### config.mk
export PLATFORM = ihp-sg13g2
export DESIGN_NAME = fifo_pkt_writer
export DESIGN_NICKNAME = d
export VERILOG_FILES = /design/src/rtl/fifo_pkt_pkg.sv /design/src/rtl/fifo_wr_serializer.sv /design/src/rtl/fifo_pkt_writer.sv
export SDC_FILE = /design/constraint.sdc
export NUM_CORES = 1
export LEC_CHECK = 0
export ABC_AREA = 1
export BUFFER_PORTS_ARGS = -buffer_cell sg13g2_buf_2
export CAP_MARGIN = 20
export CORE_MARGIN = 20
export CORE_UTILIZATION = 55
export DETAILED_ROUTE_END_ITERATION = 7
export GPL_TIMING_DRIVEN = 0
export PLACE_DENSITY = 0.86
export REMOVE_ABC_BUFFERS = 1
export SYNTH_ARGS = -nofsm -noshare
export SYNTH_HDL_FRONTEND = slang
export SYNTH_SLANG_ARGS = --single-unit
### constraint.sdc
create_clock -name wr_clk -period 3.6 [get_ports wr_clk]
set_input_delay 0 -clock wr_clk [delete_from_list [all_inputs] [get_ports wr_clk]]
set_output_delay 0 -clock wr_clk [all_outputs]
set_load 0.1 [all_outputs]
### src/rtl/fifo_pkt_pkg.sv
// Shared types and constants for the FIFO packet writer.
// Framing: SYNC byte, payload bytes MSB-first, then an XOR checksum of the payload.
package fifo_pkt_pkg;

  localparam int BYTE_W = 8;
  localparam int WORD_W = 32;

  localparam logic [BYTE_W-1:0] SYNC_BYTE_DEF = 8'hA5;

  typedef enum logic [2:0] {
    ST_IDLE = 3'd0,
    ST_SYNC = 3'd1,
    ST_LOAD = 3'd2,
    ST_DATA = 3'd3,
    ST_CSUM = 3'd4
  } state_t;

  // A byte count of 0 on the last word means a full word.
  function automatic logic [2:0] byte_count(input logic last, input logic [1:0] bytes);
    if (!last || bytes == 2'd0) return 3'd4;
    return {1'b0, bytes};
  endfunction

endpackage

### src/rtl/fifo_wr_serializer.sv
// 32->8 shift register for one source word, tracking byte index and word length.
module fifo_wr_serializer
  import fifo_pkt_pkg::*;
(
  input  logic              Reset_n,
  input  logic              wr_clk,
  input  logic              load,
  input  logic              shift,
  input  logic [WORD_W-1:0] load_data,
  input  logic              load_last,
  input  logic [1:0]        load_bytes,
  output logic [BYTE_W-1:0] byte_out,
  output logic              last_byte,
  output logic              last_q
);

  logic [WORD_W-1:0] shreg;
  logic [1:0]        idx;
  logic [2:0]        nb;

  always_ff @(posedge wr_clk or negedge Reset_n) begin
    if (!Reset_n) begin
      shreg  <= '0;
      idx    <= '0;
      nb     <= 3'd4;
      last_q <= 1'b0;
    end else if (load) begin
      shreg  <= load_data;
      idx    <= 2'd0;
      nb     <= byte_count(load_last, load_bytes);
      last_q <= load_last;
    end else if (shift) begin
      shreg <= {shreg[WORD_W-BYTE_W-1:0], {BYTE_W{1'b0}}};
      idx   <= idx + 2'd1;
    end
  end

  assign byte_out  = shreg[WORD_W-1 -: BYTE_W];
  assign last_byte = ({1'b0, idx} == (nb - 3'd1));

endmodule

### src/rtl/fifo_pkt_writer.sv
// Frames source words into SYNC/payload/checksum bytes and pushes them into the async FIFO.
//   state | meaning
//   IDLE  | waiting for a source word and FIFO room to start a packet
//   SYNC  | emitting the header byte
//   LOAD  | accepting the next source word (no push)
//   DATA  | emitting payload bytes MSB-first
//   CSUM  | emitting the XOR checksum, then counting the packet
module fifo_pkt_writer
  import fifo_pkt_pkg::*;
#(
  parameter logic [7:0] SYNC_BYTE = SYNC_BYTE_DEF,
  parameter bit         HALF_GATE = 1'b1
) (
  input  logic        Reset_n,
  input  logic        wr_clk,
  input  logic        in_valid,
  output logic        in_ready,
  input  logic [31:0] in_data,
  input  logic        in_last,
  input  logic [1:0]  in_bytes,
  output logic        wr_enable,
  output logic [7:0]  wr_data,
  input  logic        wr_full,
  input  logic        wr_half,
  output logic        busy,
  output logic        pkt_done,
  output logic [15:0] pkt_cnt
);

  state_t      state, state_nxt;
  logic [7:0]  csum;
  logic        emitting;
  logic        push;
  logic        csum_clr;
  logic        ser_load;
  logic        ser_shift;
  logic [7:0]  ser_byte;
  logic        ser_last_byte;
  logic        ser_last_q;
  logic        start_ok;

  fifo_wr_serializer u_ser (
    .Reset_n    (Reset_n),
    .wr_clk     (wr_clk),
    .load       (ser_load),
    .shift      (ser_shift),
    .load_data  (in_data),
    .load_last  (in_last),
    .load_bytes (in_bytes),
    .byte_out   (ser_byte),
    .last_byte  (ser_last_byte),
    .last_q     (ser_last_q)
  );

  // wr_half only matters when deciding to open a new packet.
  assign start_ok = in_valid && (!wr_half || !HALF_GATE) && !wr_full;

  always_ff @(posedge wr_clk or negedge Reset_n) begin
    if (!Reset_n) state <= ST_IDLE;
    else          state <= state_nxt;
  end

  always_comb begin
    state_nxt = state;
    emitting  = 1'b0;
    wr_data   = 8'h00;
    in_ready  = 1'b0;
    ser_load  = 1'b0;
    ser_shift = 1'b0;
    csum_clr  = 1'b0;
    case (state)
      ST_IDLE: begin
        if (start_ok) begin
          state_nxt = ST_SYNC;
          csum_clr  = 1'b1;
        end
      end
      ST_SYNC: begin
        emitting = 1'b1;
        wr_data  = SYNC_BYTE;
        if (!wr_full) state_nxt = ST_LOAD;
      end
      ST_LOAD: begin
        in_ready = 1'b1;
        if (in_valid) begin
          ser_load  = 1'b1;
          state_nxt = ST_DATA;
        end
      end
      ST_DATA: begin
        emitting = 1'b1;
        wr_data  = ser_byte;
        if (!wr_full) begin
          ser_shift = 1'b1;
          if (ser_last_byte) state_nxt = ser_last_q ? ST_CSUM : ST_LOAD;
        end
      end
      ST_CSUM: begin
        emitting = 1'b1;
        wr_data  = csum;
        if (!wr_full) state_nxt = ST_IDLE;
      end
      default: state_nxt = ST_IDLE;
    endcase
  end

  assign push      = emitting && !wr_full;
  assign wr_enable = push;
  assign busy      = (state != ST_IDLE);

  always_ff @(posedge wr_clk or negedge Reset_n) begin
    if (!Reset_n) begin
      csum     <= 8'h00;
      pkt_done <= 1'b0;
      pkt_cnt  <= 16'h0000;
    end else begin
      pkt_done <= (state == ST_CSUM) && push;
      if (csum_clr)
        csum <= 8'h00;
      else if ((state == ST_DATA) && push)
        csum <= csum ^ ser_byte;
      if ((state == ST_CSUM) && push)
        pkt_cnt <= pkt_cnt + 16'd1;
    end
  end

endmodule

# Word-level counts from Yosys, hierarchy flattened
# Index checks and enable logic that the tools add are counted.
# totals
in_bits	40
wordCells	66
output_inout_bits	28
ff_bits	66
# op_classes
addsub	3
reduce_logical	16
n_mux	27
n_eq_ne	11
n_bitwise	1
# ops
op	count
32-bit 2-to-1 mux	2
3-bit 2-to-1 mux	9
8-bit one-hot mux with 3 select lines	1
16-bit by 1-bit adder with 16-bit output (second input constant)	1
8-bit 2-to-1 mux	2
3-bit one-hot mux with 5 select lines	1
2-bit inequality test (second input constant)	6
1-bit 2-to-1 mux	10
8-bit bitwise XOR	1
3-bit by 2-bit equality test with 1-bit output (second input constant)	2
6-bit AND reduction	1
1-bit logical AND	5
2-bit 2-to-1 mux	2
2-bit nonzero test	2
2-bit by 3-bit equality test with 1-bit output	1
3-bit by 1-bit equality test with 1-bit output (second input constant)	1
3-bit equality test (second input constant)	1
1-bit zero test	3
3-bit zero test	1
3-bit nonzero test	1
3-bit OR reduction	1
3-bit by 1-bit subtractor with 3-bit output (second input constant)	1
2-bit by 1-bit adder with 2-bit output (second input constant)	1
2-bit zero test	1
1-bit logical OR	1

# Logic depth before layout (Yosys ltp)
# Gate-level depths: netlist of run 1.
# logic_depth
ltp_word	7
depth_mapped	11
ltp_nobuf	11

# Cells and area by module
# A second synthesis of run 1 with hierarchy kept.
# unflattened
hier_cells	369
area_unflattened_um2	5849.5
# modules_own_cells
module	cells_each	area_each_um2	n_inst	seq_area_each_um2
fifo_wr_serializer	201	3260.4	1	1861.6
fifo_pkt_writer	168	2589.1	1	1371.7

# Least setup slack after synthesis of run 1
# No wires, ideal clock.
# synth_timing
kind	register to register
from	register state[1]
to	register u_ser.shreg[21]
arrival_ps	2153
t_required_ps	3478
synth_period_minus_slack_ps	2275
setup_ps	122
path_slack_ps	1325
path_buffers	1
path_stages_with_launch	9
cell_sequence	dfrbpq_1 > inv_1 > nor3_1 > nand2_2 > inv_2 > nor2_2 > inv_2 > buf_2 > o21ai_1
# synth_via
elab_chain_len	3
word_cells_on_any_way	6
classes_between	eq/ne: 2; mux: 3; reduce/logical: 1
# synth_lines
item	line	rtl
from (decl)	fifo_pkt_writer.sv:30	state_t state, state_nxt;
from (signal assigned)	fifo_pkt_writer.sv:60	else state <= state_nxt;
3-bit by 2-bit equality test with 1-bit output	fifo_pkt_writer.sv:71	case (state)
1-bit 2-to-1 mux	fifo_pkt_writer.sv:71	
32-bit 2-to-1 mux or 2-bit nonzero test (tied branches)	-	
to (signal assigned)	fifo_wr_serializer.sv:28	shreg <= load_data;
to (signal assigned)	fifo_wr_serializer.sv:33	shreg <= {shreg[WORD_W-BYTE_W-1:0], {BYTE_W{1'b0}}};
to (decl)	fifo_wr_serializer.sv:17	logic [WORD_W-1:0] shreg;
# Several ways; a longest one is shown, not always the timed one.
# A chain may end at the register's enable or synchronous reset.

# Worst setup path after layout of run 1
# layout_timing
from	register state[0]
to	register u_ser.shreg[31]
# The elaborated chain is that of the path after synthesis.

==> results.toml, run 1 <==
[sta]
skew_ns = 0.00448
relSlewSlack_pct = 84.7
fmax_mhz = 384
setup_violations = 0
maxSlewViolCount = 0
tightest_slew_ns = 0.384
fin_setup_tns_ns = 0
period_minus_slack_ns = 2.60
postLayoutSetupSlackWorst_ns = 0.998
fin_crit_sh_pct = 72.3
drv_fanout = 1
hold_viol_final = 0
rsz0062_at_grt = "false"

[setup_path]
cp-start-kind = "flip-flop"
cp_data_required_time_ns = 3.81
arrival_ns = 2.81
path_class = "reg2reg"
critPathMaxStageDelay_ns = 0.38
path_cells = "inv_1 -> nor2_1 -> inv_1 -> nor2_2 -> nand2_1 -> buf_1 -> inv_1 -> buf_1 -> buf_1 -> buf_1 -> nor2_2 -> buf_1 -> a22oi_1 -> o21ai_1 -> dlygate4sd3_1"
crit_slowest_cell = "dlygate4sd3_1"
end_kind = "flip-flop"
path_max_fanout = 8
cpMostUsedCell = "buf_1"

[floorplanning]
core_sq_um = 9430
fp.dieH_um = 140
fp-row-count = 25
dieArea_sq_um = 19700
start_util_pct = 58.6
ios = 68
taps = 0
die_w_um = 140

[clocking]
tritoncts = "built"
clkSinkCount = 66
cts-resized-gates = 0
worstSkewPairLatency_ns = 0.32
htreeDepth = 4
path_clk_slew_ns = 0.03
root_buffer = "buf_4"
cts-buffers-inserted = 17
post-cts-setup-buffer-count = 0
cts_buffer_depth = 2

[synthesis]
ys_types = 24
syn-cell-area_sq_um = 5530
yosys_register_bits = 66
synth-seq-area-share_pct = 58.5
synth_top_area_share_pct = 58.5
synthTopCellsByArea = "dfrbpq_1 58%, o21ai_1 7.1%, nand2_1 6.0%"
synth.most_common_cell = "dfrbpq_1"
syn_inst = 339
synthFlopType = "dfrbpq_1"
synth_area_leader_cell = "dfrbpq_1"
synthTopCellsByCount = "66 x dfrbpq_1, 55 x inv_1, 46 x nand2_1"
yosys_warnings = 1
syn_avg_cell_area_sq_um = 16.3

[routing]
wl_metal2_um = 6670
drt_wl_total_um = 12100
route.metal4.wl_um = 471
drtAntennaViolNets = 0
firstDrtPassIters = 4
post-route-drc-count = 0
wl_per_cell_um = 24.3
via_count = 2868
drt-initial-drc-count = 207
vias_per_cell = 5.78
wl_metal3_um = 4910

[pwr]
combPwrFrac_pct = 30.4
p_per_area_nw_per_um2 = 391
p_int_mw = 1.95
switchingPower_mw = 0.933
p_sw_share_pct = 32.3
power_leakage_nw = 193
peakVddDrop_mv = 4.47
clkPwrFrac_pct = 19.3
p_seq_share_pct = 50.3

[global_routing]
grtUsageTotal_pct = 8.49
antenna_found_initial = 0
grt_overflow = 0
grt_pass1_wl_um = 18700
grt_pass1_vias = 2897
grt_start_max_net_pins = 17

[place]
port_buffers = 67
dp_worst_setup_slack_ns = 1.04
dp_hpwl_um = 8300
place_congestion = 0.538

[cells_and_area]
antenna_cells = 0
drive_above_1_share_pct = 19.2
final_util_pct = 78.2
syn2layout_area_growth_pct = 33.4
final_nets = 524

[min_path]
hp-class = "in2reg"

[run]
drv_cap = 0

[run_status]
violations = "max-fanout violations"
outcome = "complete, but fails checks"
[stage by stage]
step / instance area [sq um] / instances / power, mW / hold slack, ns
final: 7380 / 496 / 2.89 / 0.0433
after CTS: 7380 / 496 / 2.88 / 0.0178
after global placement: 6070 / 397 / 2.22 / 0.174
after detailed placement: 6290 / 427 / 2.29 / 0.175
after floorplan: 5460 / 330 / 2.05 / 0.0970
after global routing: 7380 / 496 / 3.01 / 0.0525
[cells in the final DEF, fill, tap and decap left out, drive strengths merged, types with 3 or more instances in the layout]
cell type / netlist / routed
a21oi: 15 / 15
a22oi: 16 / 16
buf: 9 / 114
dfrbpq: 66 / 66
dlygate4sd3: 0 / 38
inv: 57 / 71
nand2: 49 / 49
nand3: 15 / 15
nand3b: 3 / 3
nor2: 18 / 18
nor2b: 5 / 5
nor3: 24 / 24
o21ai: 43 / 43
xnor2: 11 / 11
xor2: 3 / 3
[final timing paths]
path,startpoint,endpoint,slack [ns],cells after the start
min in group asynchronous,Reset_n,pkt_cnt[7],0.17,3
setup / recovery,state[0],u_ser.shreg[31],1.0,15
setup reg to reg,state[0],u_ser.shreg[31],1.0,15
hold / removal,wr_half,state[0],0.04,6
hold reg to reg,pkt_cnt[15],pkt_cnt[15],0.28,1
max in group asynchronous,Reset_n,pkt_cnt[13],2.87,5
[registers in the layout, indices dropped and copies added (netlist names)]
signal / flops
pkt_done: 1
state: 3
u_ser.nb: 3
pkt_cnt: 16
csum: 8
u_ser.idx: 2
u_ser.last_q: 1
u_ser.shreg: 32
[cell type report]
| type | count | area (sq um) |
|---|---|---|
| Sequential cell | 66 | 3230 |
| Multi-Input combinational cell | 207 | 1920 |
| Fill cell | 354 | 2060 |
| Clock inverter | 14 | 76.2 |
| Timing Repair Buffer | 135 | 1450 |
| Inverter | 57 | 314 |
| Clock buffer | 17 | 392 |
[routing by layer]
layer | GRT usage (%) | share of wire (%)
Metal5 | 0 | 0
Metal4 | 0 | 3.9
Metal3 | 11.9 | 41
Metal2 | 23.5 | 55
[power groups by stage]
stage	combinational, mW	clock (mW)	sequential [mW]
floorplan	0.579	0	1.47
global placement	0.777	0	1.45
detailed placement	0.832	0	1.46
CTS	0.871	0.561	1.45
global route	0.947	0.595	1.47
finish	0.877	0.556	1.45
[critical path: cells and delay by family (launching register included)]
kind,cells,cell delay (ns)
AO/OA/AOI/OAI,2,0.16
buffers and inverters,9,1.51
flip-flops,1,0.22
AND/OR/NAND/NOR,4,0.59
[repair_timing]
item	4_1_cts	5_1_grt
hold buffers	38	0
endpoints found under the setup margin	0	0
hold endpoints to repair	38	0
[logic make-up (layout without fill, tap and decap cells)]
| kind of cell | Yosys count | after routing | synth area share [%] |
|---|---|---|---|
| xor gates and xnor gates | 14 | 14 | 3.67 |
| AOI/OAI and AO/OA | 75 | 75 | 12.9 |
| and+or+nand+nor | 118 | 118 | 18.1 |
| DFF | 66 | 66 | 58.5 |
| buffers and inverters | 66 | 223 | 6.89 |
No activity file was read; power rests on OpenSTA's default activity.
==> inputs of run 2 (changes only) <==
--- a/config.mk
+++ b/config.mk
@@ -9,10 +9,10 @@
 export BUFFER_PORTS_ARGS = -buffer_cell sg13g2_buf_2
 export CAP_MARGIN = 20
 export CORE_MARGIN = 20
-export CORE_UTILIZATION = 55
+export CORE_UTILIZATION = 49
 export DETAILED_ROUTE_END_ITERATION = 7
 export GPL_TIMING_DRIVEN = 0
-export PLACE_DENSITY = 0.86
+export PLACE_DENSITY = 0.81
 export REMOVE_ABC_BUFFERS = 1
 export SYNTH_ARGS = -nofsm -noshare
 export SYNTH_HDL_FRONTEND = slang
==> constraint.sdc (replaced) <==
create_clock -name wr_clk -period 2.2 [get_ports wr_clk]
set_input_delay 0 -clock wr_clk [delete_from_list [all_inputs] [get_ports wr_clk]]
set_output_delay 0 -clock wr_clk [all_outputs]
set_load 0.1 [all_outputs]
==> run 2 against run 1 <==
Effect of this change:
- critical path depth stayed put
- via count is 1.2% higher
- critical endpoint is now u_ser.shreg[20]
- the run still ends with max-fanout violations unresolved
- utilization is 9.8 points lower
- setup slack worse by 0.78 ns
- clock power is 64% higher
- final area is 0.32% higher
- clock-buffer cell count stayed put
- largest cell class unchanged
- wire length is 0.30% lower
- die area is 8.7% higher
- non-clock buffer count is 2 higher
- fmax is 32% higher
==> results.toml, run 2 (synthesized netlist as in run 1, its figures left out) <==
[setup_path]
cp-start-kind = "flip-flop"
path_max_fanout = 8
arrival_ns = 2.18
critPathMaxStageDelay_ns = 0.21
crit_slowest_cell = "dfrbpq_1"
cp_data_required_time_ns = 2.40
crit_buf_inv = 10
path_cells = "inv_1 -> nor2_2 -> inv_1 -> nor2_2 -> nand2_2 -> buf_2 -> inv_1 -> buf_1 -> buf_2 -> buf_2 -> nor2_2 -> buf_1 -> inv_2 -> buf_2 -> o21ai_1"
path_class = "reg2reg"
end_kind = "flip-flop"
cp_top_family = "buffers and inverters"
cpMostUsedCell = "buf_2"

[clocking]
root_buffer = "buf_4"
cts-buffers-inserted = 17
htreeDepth = 4
tritoncts = "built"
cts_buffer_depth = 2
path_clk_slew_ns = 0.03
worstSkewPairLatency_ns = 0.33
clkSinkCount = 66

[cells_and_area]
regMostFlops = "u_ser.shreg"
nFillCells = 496
largest_register_ffs = 32
ff_latch_area_sq_um = 3230
final_cell_mix = "73 x buf_2, 69 x inv_1, 66 x dfrbpq_1, 45 x nand2_1, 43 x o21ai_1"
largestRegisters = "u_ser.shreg (32), pkt_cnt (16), csum (8)"
antenna_cells = 0
multi_input_area_sq_um = 1930
final_nets = 526
drive_above_1_share_pct = 20.7
mostFrequentLayoutCell = "buf_2"
final_util_pct = 68.4
syn2layout_area_growth_pct = 33.8

[run_status]
outcome = "complete, but fails checks"
violations = "max-fanout violations"

[floorplanning]
fp-row-count = 27
dieArea_sq_um = 21400
die_w_um = 146
taps = 0
ios = 68
fp.dieH_um = 146
start_util_pct = 51.1
core_sq_um = 10800

[sta]
maxSlewViolCount = 0
holdWs_ns = 0.0468
period_minus_slack_ns = 1.98
drv_fanout = 1
fin_crit_sh_pct = 89.9
tightest_slew_ns = 0.422
fmax_mhz = 506
relSlewSlack_pct = 83.2
setup_violations = 0
hold_viol_final = 0
skew_ns = 0.00387
rsz0062_at_grt = "false"

[global_routing]
grt_pass1_wl_um = 19200
grt_start_max_net_pins = 17
antenna_found_initial = 0
grt_pass1_vias = 2915
grtUsageTotal_pct = 7.92
grt_overflow = 0

[place]
dp_hpwl_um = 8430
place_congestion = 0.534
port_buffers = 67

[routing]
post-route-drc-count = 0
dr.max_layer_used = "Metal5"
wl_per_cell_um = 24.1
drt_wl_total_um = 12000
wl_metal2_um = 6670
route.metal4.wl_um = 528
wl_metal3_um = 4810
firstDrtPassIters = 4
vias_per_cell = 5.83
via_count = 2901
drtAntennaViolNets = 0
drt-initial-drc-count = 261

[pwr]
peakVddDrop_mv = 7.08
p_per_area_nw_per_um2 = 640
power_leakage_nw = 273

[run]
drv_cap = 0

[min_path]
hp-class = "in2reg"
==> run 2: power by group <==
group	total (mW)	internal [mW]	switching, mW
Clock	0.912	0.566	0.346
Sequential	2.37	2.21	0.161
Combinational	1.45	0.419	1.03
Total	4.74	3.20	1.54
==> run 2: final timing paths <==
path,startpoint,end,slack (ns),cells past startpoint
setup / recovery,state[0],u_ser.shreg[20],0.22,15
setup reg to reg,state[0],u_ser.shreg[20],0.22,15
min in group asynchronous,Reset_n,u_ser.last_q,0.14,3
hold reg to reg,pkt_cnt[15],pkt_cnt[15],0.28,1
max in group asynchronous,Reset_n,pkt_cnt[1],1.75,4
hold / removal,wr_half,state[0],0.05,6
==> run 2: through the flow <==
step / cell area (sq um) / TNS (ns) / std cells / power (mW) / setup WS [ns]
after global placement: 6070 / -6.59 / 397 / 3.65 / -0.313
after detailed placement: 6310 / -6.32 / 429 / 3.76 / -0.282
final: 7400 / 0 / 498 / 4.74 / 0.222
after floorplan: 5460 / -10.48 / 330 / 3.35 / -0.376
after global routing: 7400 / 0 / 498 / 4.96 / 0.0815
after CTS: 7390 / 0 / 497 / 4.72 / 0.00969
==> run 2: routing by layer <==
| layer | GRT usage [%] | vias up |
|---|---|---|
| Metal1 | - | 1478 |
| Metal4 | 0.108 | 3 |
| Metal5 | 0 | - |
| Metal2 | 21.7 | 1323 |
| Metal3 | 11.2 | 97 |
==> run 2: worst register-to-register path, stage delays in order, from the launching register on <==
cell      delay [ns]
dfrbpq_1        0.21
inv_1           0.08
nor2_2          0.14
inv_1           0.10
nor2_2          0.08
nand2_2         0.10
buf_2           0.15
inv_1           0.04
buf_1           0.13
buf_2           0.17
buf_2           0.15
nor2_2          0.06
buf_1           0.16
inv_2           0.06
buf_2           0.13
o21ai_1         0.09
==> run 2: timing repair <==
action | 4_1_cts | 5_1_grt
setup endpoints to repair | 30 | 24
gates resized for setup | 4 | 4
setup buffers | 0 | 1
pin swaps | 0 | 1
hold buffers | 37 | 0
endpoints found under the hold margin | 38 | 0
==> run 2: final cells by class <==
cell class,count,share of cell area [%]
sequential,66,43.7
multi-input combinational,207,26.0
timing repair buffer,137,19.8
clock buffer,17,5.29
inverter,57,4.24
clock inverter,14,1.03
==> inputs of run 3 (changes only) <==
--- a/config.mk
+++ b/config.mk
@@ -9,11 +9,12 @@
 export BUFFER_PORTS_ARGS = -buffer_cell sg13g2_buf_2
 export CAP_MARGIN = 20
 export CORE_MARGIN = 20
-export CORE_UTILIZATION = 49
+export CORE_UTILIZATION = 50
 export DETAILED_ROUTE_END_ITERATION = 7
 export GPL_TIMING_DRIVEN = 0
-export PLACE_DENSITY = 0.81
+export PLACE_DENSITY = 0.82
 export REMOVE_ABC_BUFFERS = 1
 export SYNTH_ARGS = -nofsm -noshare
 export SYNTH_HDL_FRONTEND = slang
+export SYNTH_HIERARCHICAL = 1
 export SYNTH_SLANG_ARGS = --single-unit
==> run 3 against run 2 <==
Effect of this change:
- the flow still finishes with violations (max-fanout violations)
- combinational power down 8%
- first-iteration DRC count decreased by 39%
- clock power increased by 0.4%
- synthesized area up 5.7%
- synthesized cell count rose by 8.8%
- register-to-register slack improved by 0.21 ns
- die area rose by 2.6%
- via count increased by 1.3%
- utilization is 0.30 points higher
- wire length is 0.42% lower
- sequential power about the same
==> results.toml, run 3 <==
[setup_path]
cpMostUsedCell = "buf_1"
cp_top_family = "buffers and inverters"
critPathMaxStageDelay_ns = 0.27
arrival_ns = 1.97
cp_data_required_time_ns = 2.40
crit_buf_inv = 6
path_class = "reg2reg"
path_max_fanout = 8
cp-start-kind = "flip-flop"
path_cells = "inv_1 -> nor2_1 -> inv_1 -> nor3_1 -> buf_1 -> nor2_2 -> buf_1 -> buf_1 -> buf_1 -> nand2_1 -> nand3_1"
end_kind = "flip-flop"
r2r_setup_slack_ns = 0.44
crit_slowest_cell = "nor2_1"

[cells_and_area]
final_util_pct = 68.7
nFillCells = 521
regMostFlops = "u_ser/shreg"
final_cells = 518
multi_input_area_sq_um = 2190
largestRegisters = "u_ser/shreg (32), pkt_cnt (16), csum (8)"
ff_latch_area_sq_um = 3230
mostFrequentLayoutCell = "nand2_1"
final_area_sq_um = 7570
final_nets = 546
syn2layout_area_growth_pct = 29.4
antenna_cells = 0
final_cell_mix = "85 x nand2_1, 67 x buf_2, 66 x dfrbpq_1, 52 x inv_1, 38 x dlygate4sd3_1"
largest_register_ffs = 32
drive_above_1_share_pct = 19.9

[sta]
fin_crit_sh_pct = 80.2
fin_setup_tns_ns = 0
relSlewSlack_pct = 86.6
rsz0062_at_grt = "false"
maxSlewViolCount = 0
skew_ns = 0.00257
period_minus_slack_ns = 1.76
fmax_mhz = 567
setup_violations = 0
hold_viol_final = 0
tightest_slew_ns = 0.337
drv_fanout = 1

[synthesis]
synthMuxAreaShare_pct = 0.310
post_synth_and_or_nand_nor_area_fraction_pct = 27.6
yosys_warnings = 4
synth_compound_area_share_pct = 6.60
synthTopCellsByCount = "85 x nand2_1, 66 x dfrbpq_1, 38 x inv_1"
synth_xor_area_share_pct = 2.98
syn_inst = 369
synth_top_area_share_pct = 55.3
synthFlopType = "dfrbpq_1"
synthTopCellsByArea = "dfrbpq_1 55%, nand2_1 11%, nand3_1 4.5%"
synth_comb_area_leader = "simple AND/OR/NAND/NOR gates"
yosys_register_bits = 66
synth.most_common_cell = "nand2_1"
synth-seq-area-share_pct = 55.3
syn-cell-area_sq_um = 5850
ys_types = 25
synth_area_leader_cell = "dfrbpq_1"
syn_avg_cell_area_sq_um = 15.9

[clocking]
post-cts-setup-buffer-count = 0
clkSinkCount = 66
postCtsHoldBufs = 38
cts-resized-gates = 0
cts-buffers-inserted = 17
path_clk_slew_ns = 0.03
tritoncts = "built"
htreeDepth = 4
worstSkewPairLatency_ns = 0.33
cts_buffer_depth = 2
root_buffer = "buf_4"

[floorplanning]
dieArea_sq_um = 22000
core_sq_um = 11000
start_util_pct = 53.1
fp.dieH_um = 148
ios = 68
taps = 0
fp-row-count = 27
die_w_um = 148

[routing]
wl_per_cell_um = 23.1
post-route-drc-count = 0
drt-initial-drc-count = 160
drtAntennaViolNets = 0
firstDrtPassIters = 4
via_count = 2940
drt_wl_total_um = 12000
vias_per_cell = 5.68

[global_routing]
grt_pass1_vias = 2914
grt_start_max_net_pins = 17
grt_overflow = 0
grtUsageTotal_pct = 7.62
antenna_found_initial = 0
grt_pass1_wl_um = 18600

[pwr]
peakVddDrop_mv = 11.4
total_power_mw = 4.65
p_per_area_nw_per_um2 = 614
power_leakage_nw = 271

[run_status]
outcome = "complete, but fails checks"
violations = "max-fanout violations"

[place]
dp_hpwl_um = 8560
place_congestion = 0.526
numPlacedInstances = 449
place_area_sq_um = 6480
port_buffers = 67

[run]
drv_cap = 0

[min_path]
hp-class = "in2reg"
[run 3: layer usage]
layer / vias up / routed length [um] / track usage, %
Metal1: 1522 / - / -
Metal2: 1325 / 6660 / 20.9
Metal3: 93 / 4900 / 10.8
Metal4: 0 / 406 / 0
Metal5: - / 0 / 0
[run 3: area by class of cell]
class	instances	share of cell area, %
Timing Repair Buffer	137	19.3
Clock inverter	14	1.01
Sequential cell	66	42.7
Inverter	39	2.83
Multi-Input combinational cell	245	29.0
Clock buffer	17	5.18
[run 3: final timing paths]
check / startpoint / endpoint / depth (start not counted)
worst min register to register: pkt_cnt[15] / pkt_cnt[15] / 1
min in group asynchronous: Reset_n / u_ser/shreg[29] / 3
worst max-delay path: state[0] / u_ser/shreg[15] / 11
max in group asynchronous: Reset_n / csum[5] / 4
worst max register to register: state[0] / u_ser/shreg[15] / 11
worst min-delay path: wr_half / state[2] / 6
[run 3: kinds of logic after synthesis]
group,count (synthesis)
AND/OR/NAND/NOR,190
multiplexers,1
flip-flops,66
XOR/XNOR,12
AO/OA/AOI/OAI,42
buffers and inverters,58
[run 3: worst min-delay path, delay by kind of cell]
kind,cells,cell delay (ns)
simple gates,4,0.27
compound gates,1,0.04
buf+inv,1,0.05
[run 3: report_power, final]
part           internal, mW  switching, mW
sequential             2.21          0.190
combinational         0.411          0.927
clock                 0.566          0.349
total                  3.18           1.47
[run 3: per-stage QoR]
| stage | setup slack, ns | hold WS [ns] |
|---|---|---|
| after detailed placement | 0.481 | 0.172 |
| after CTS | 0.453 | 0.0462 |
| after global placement | -0.379 | 0.167 |
| final | 0.436 | 0.0696 |
| after global routing | 0.326 | 0.0843 |
| after floorplan | 0.376 | 0.0970 |
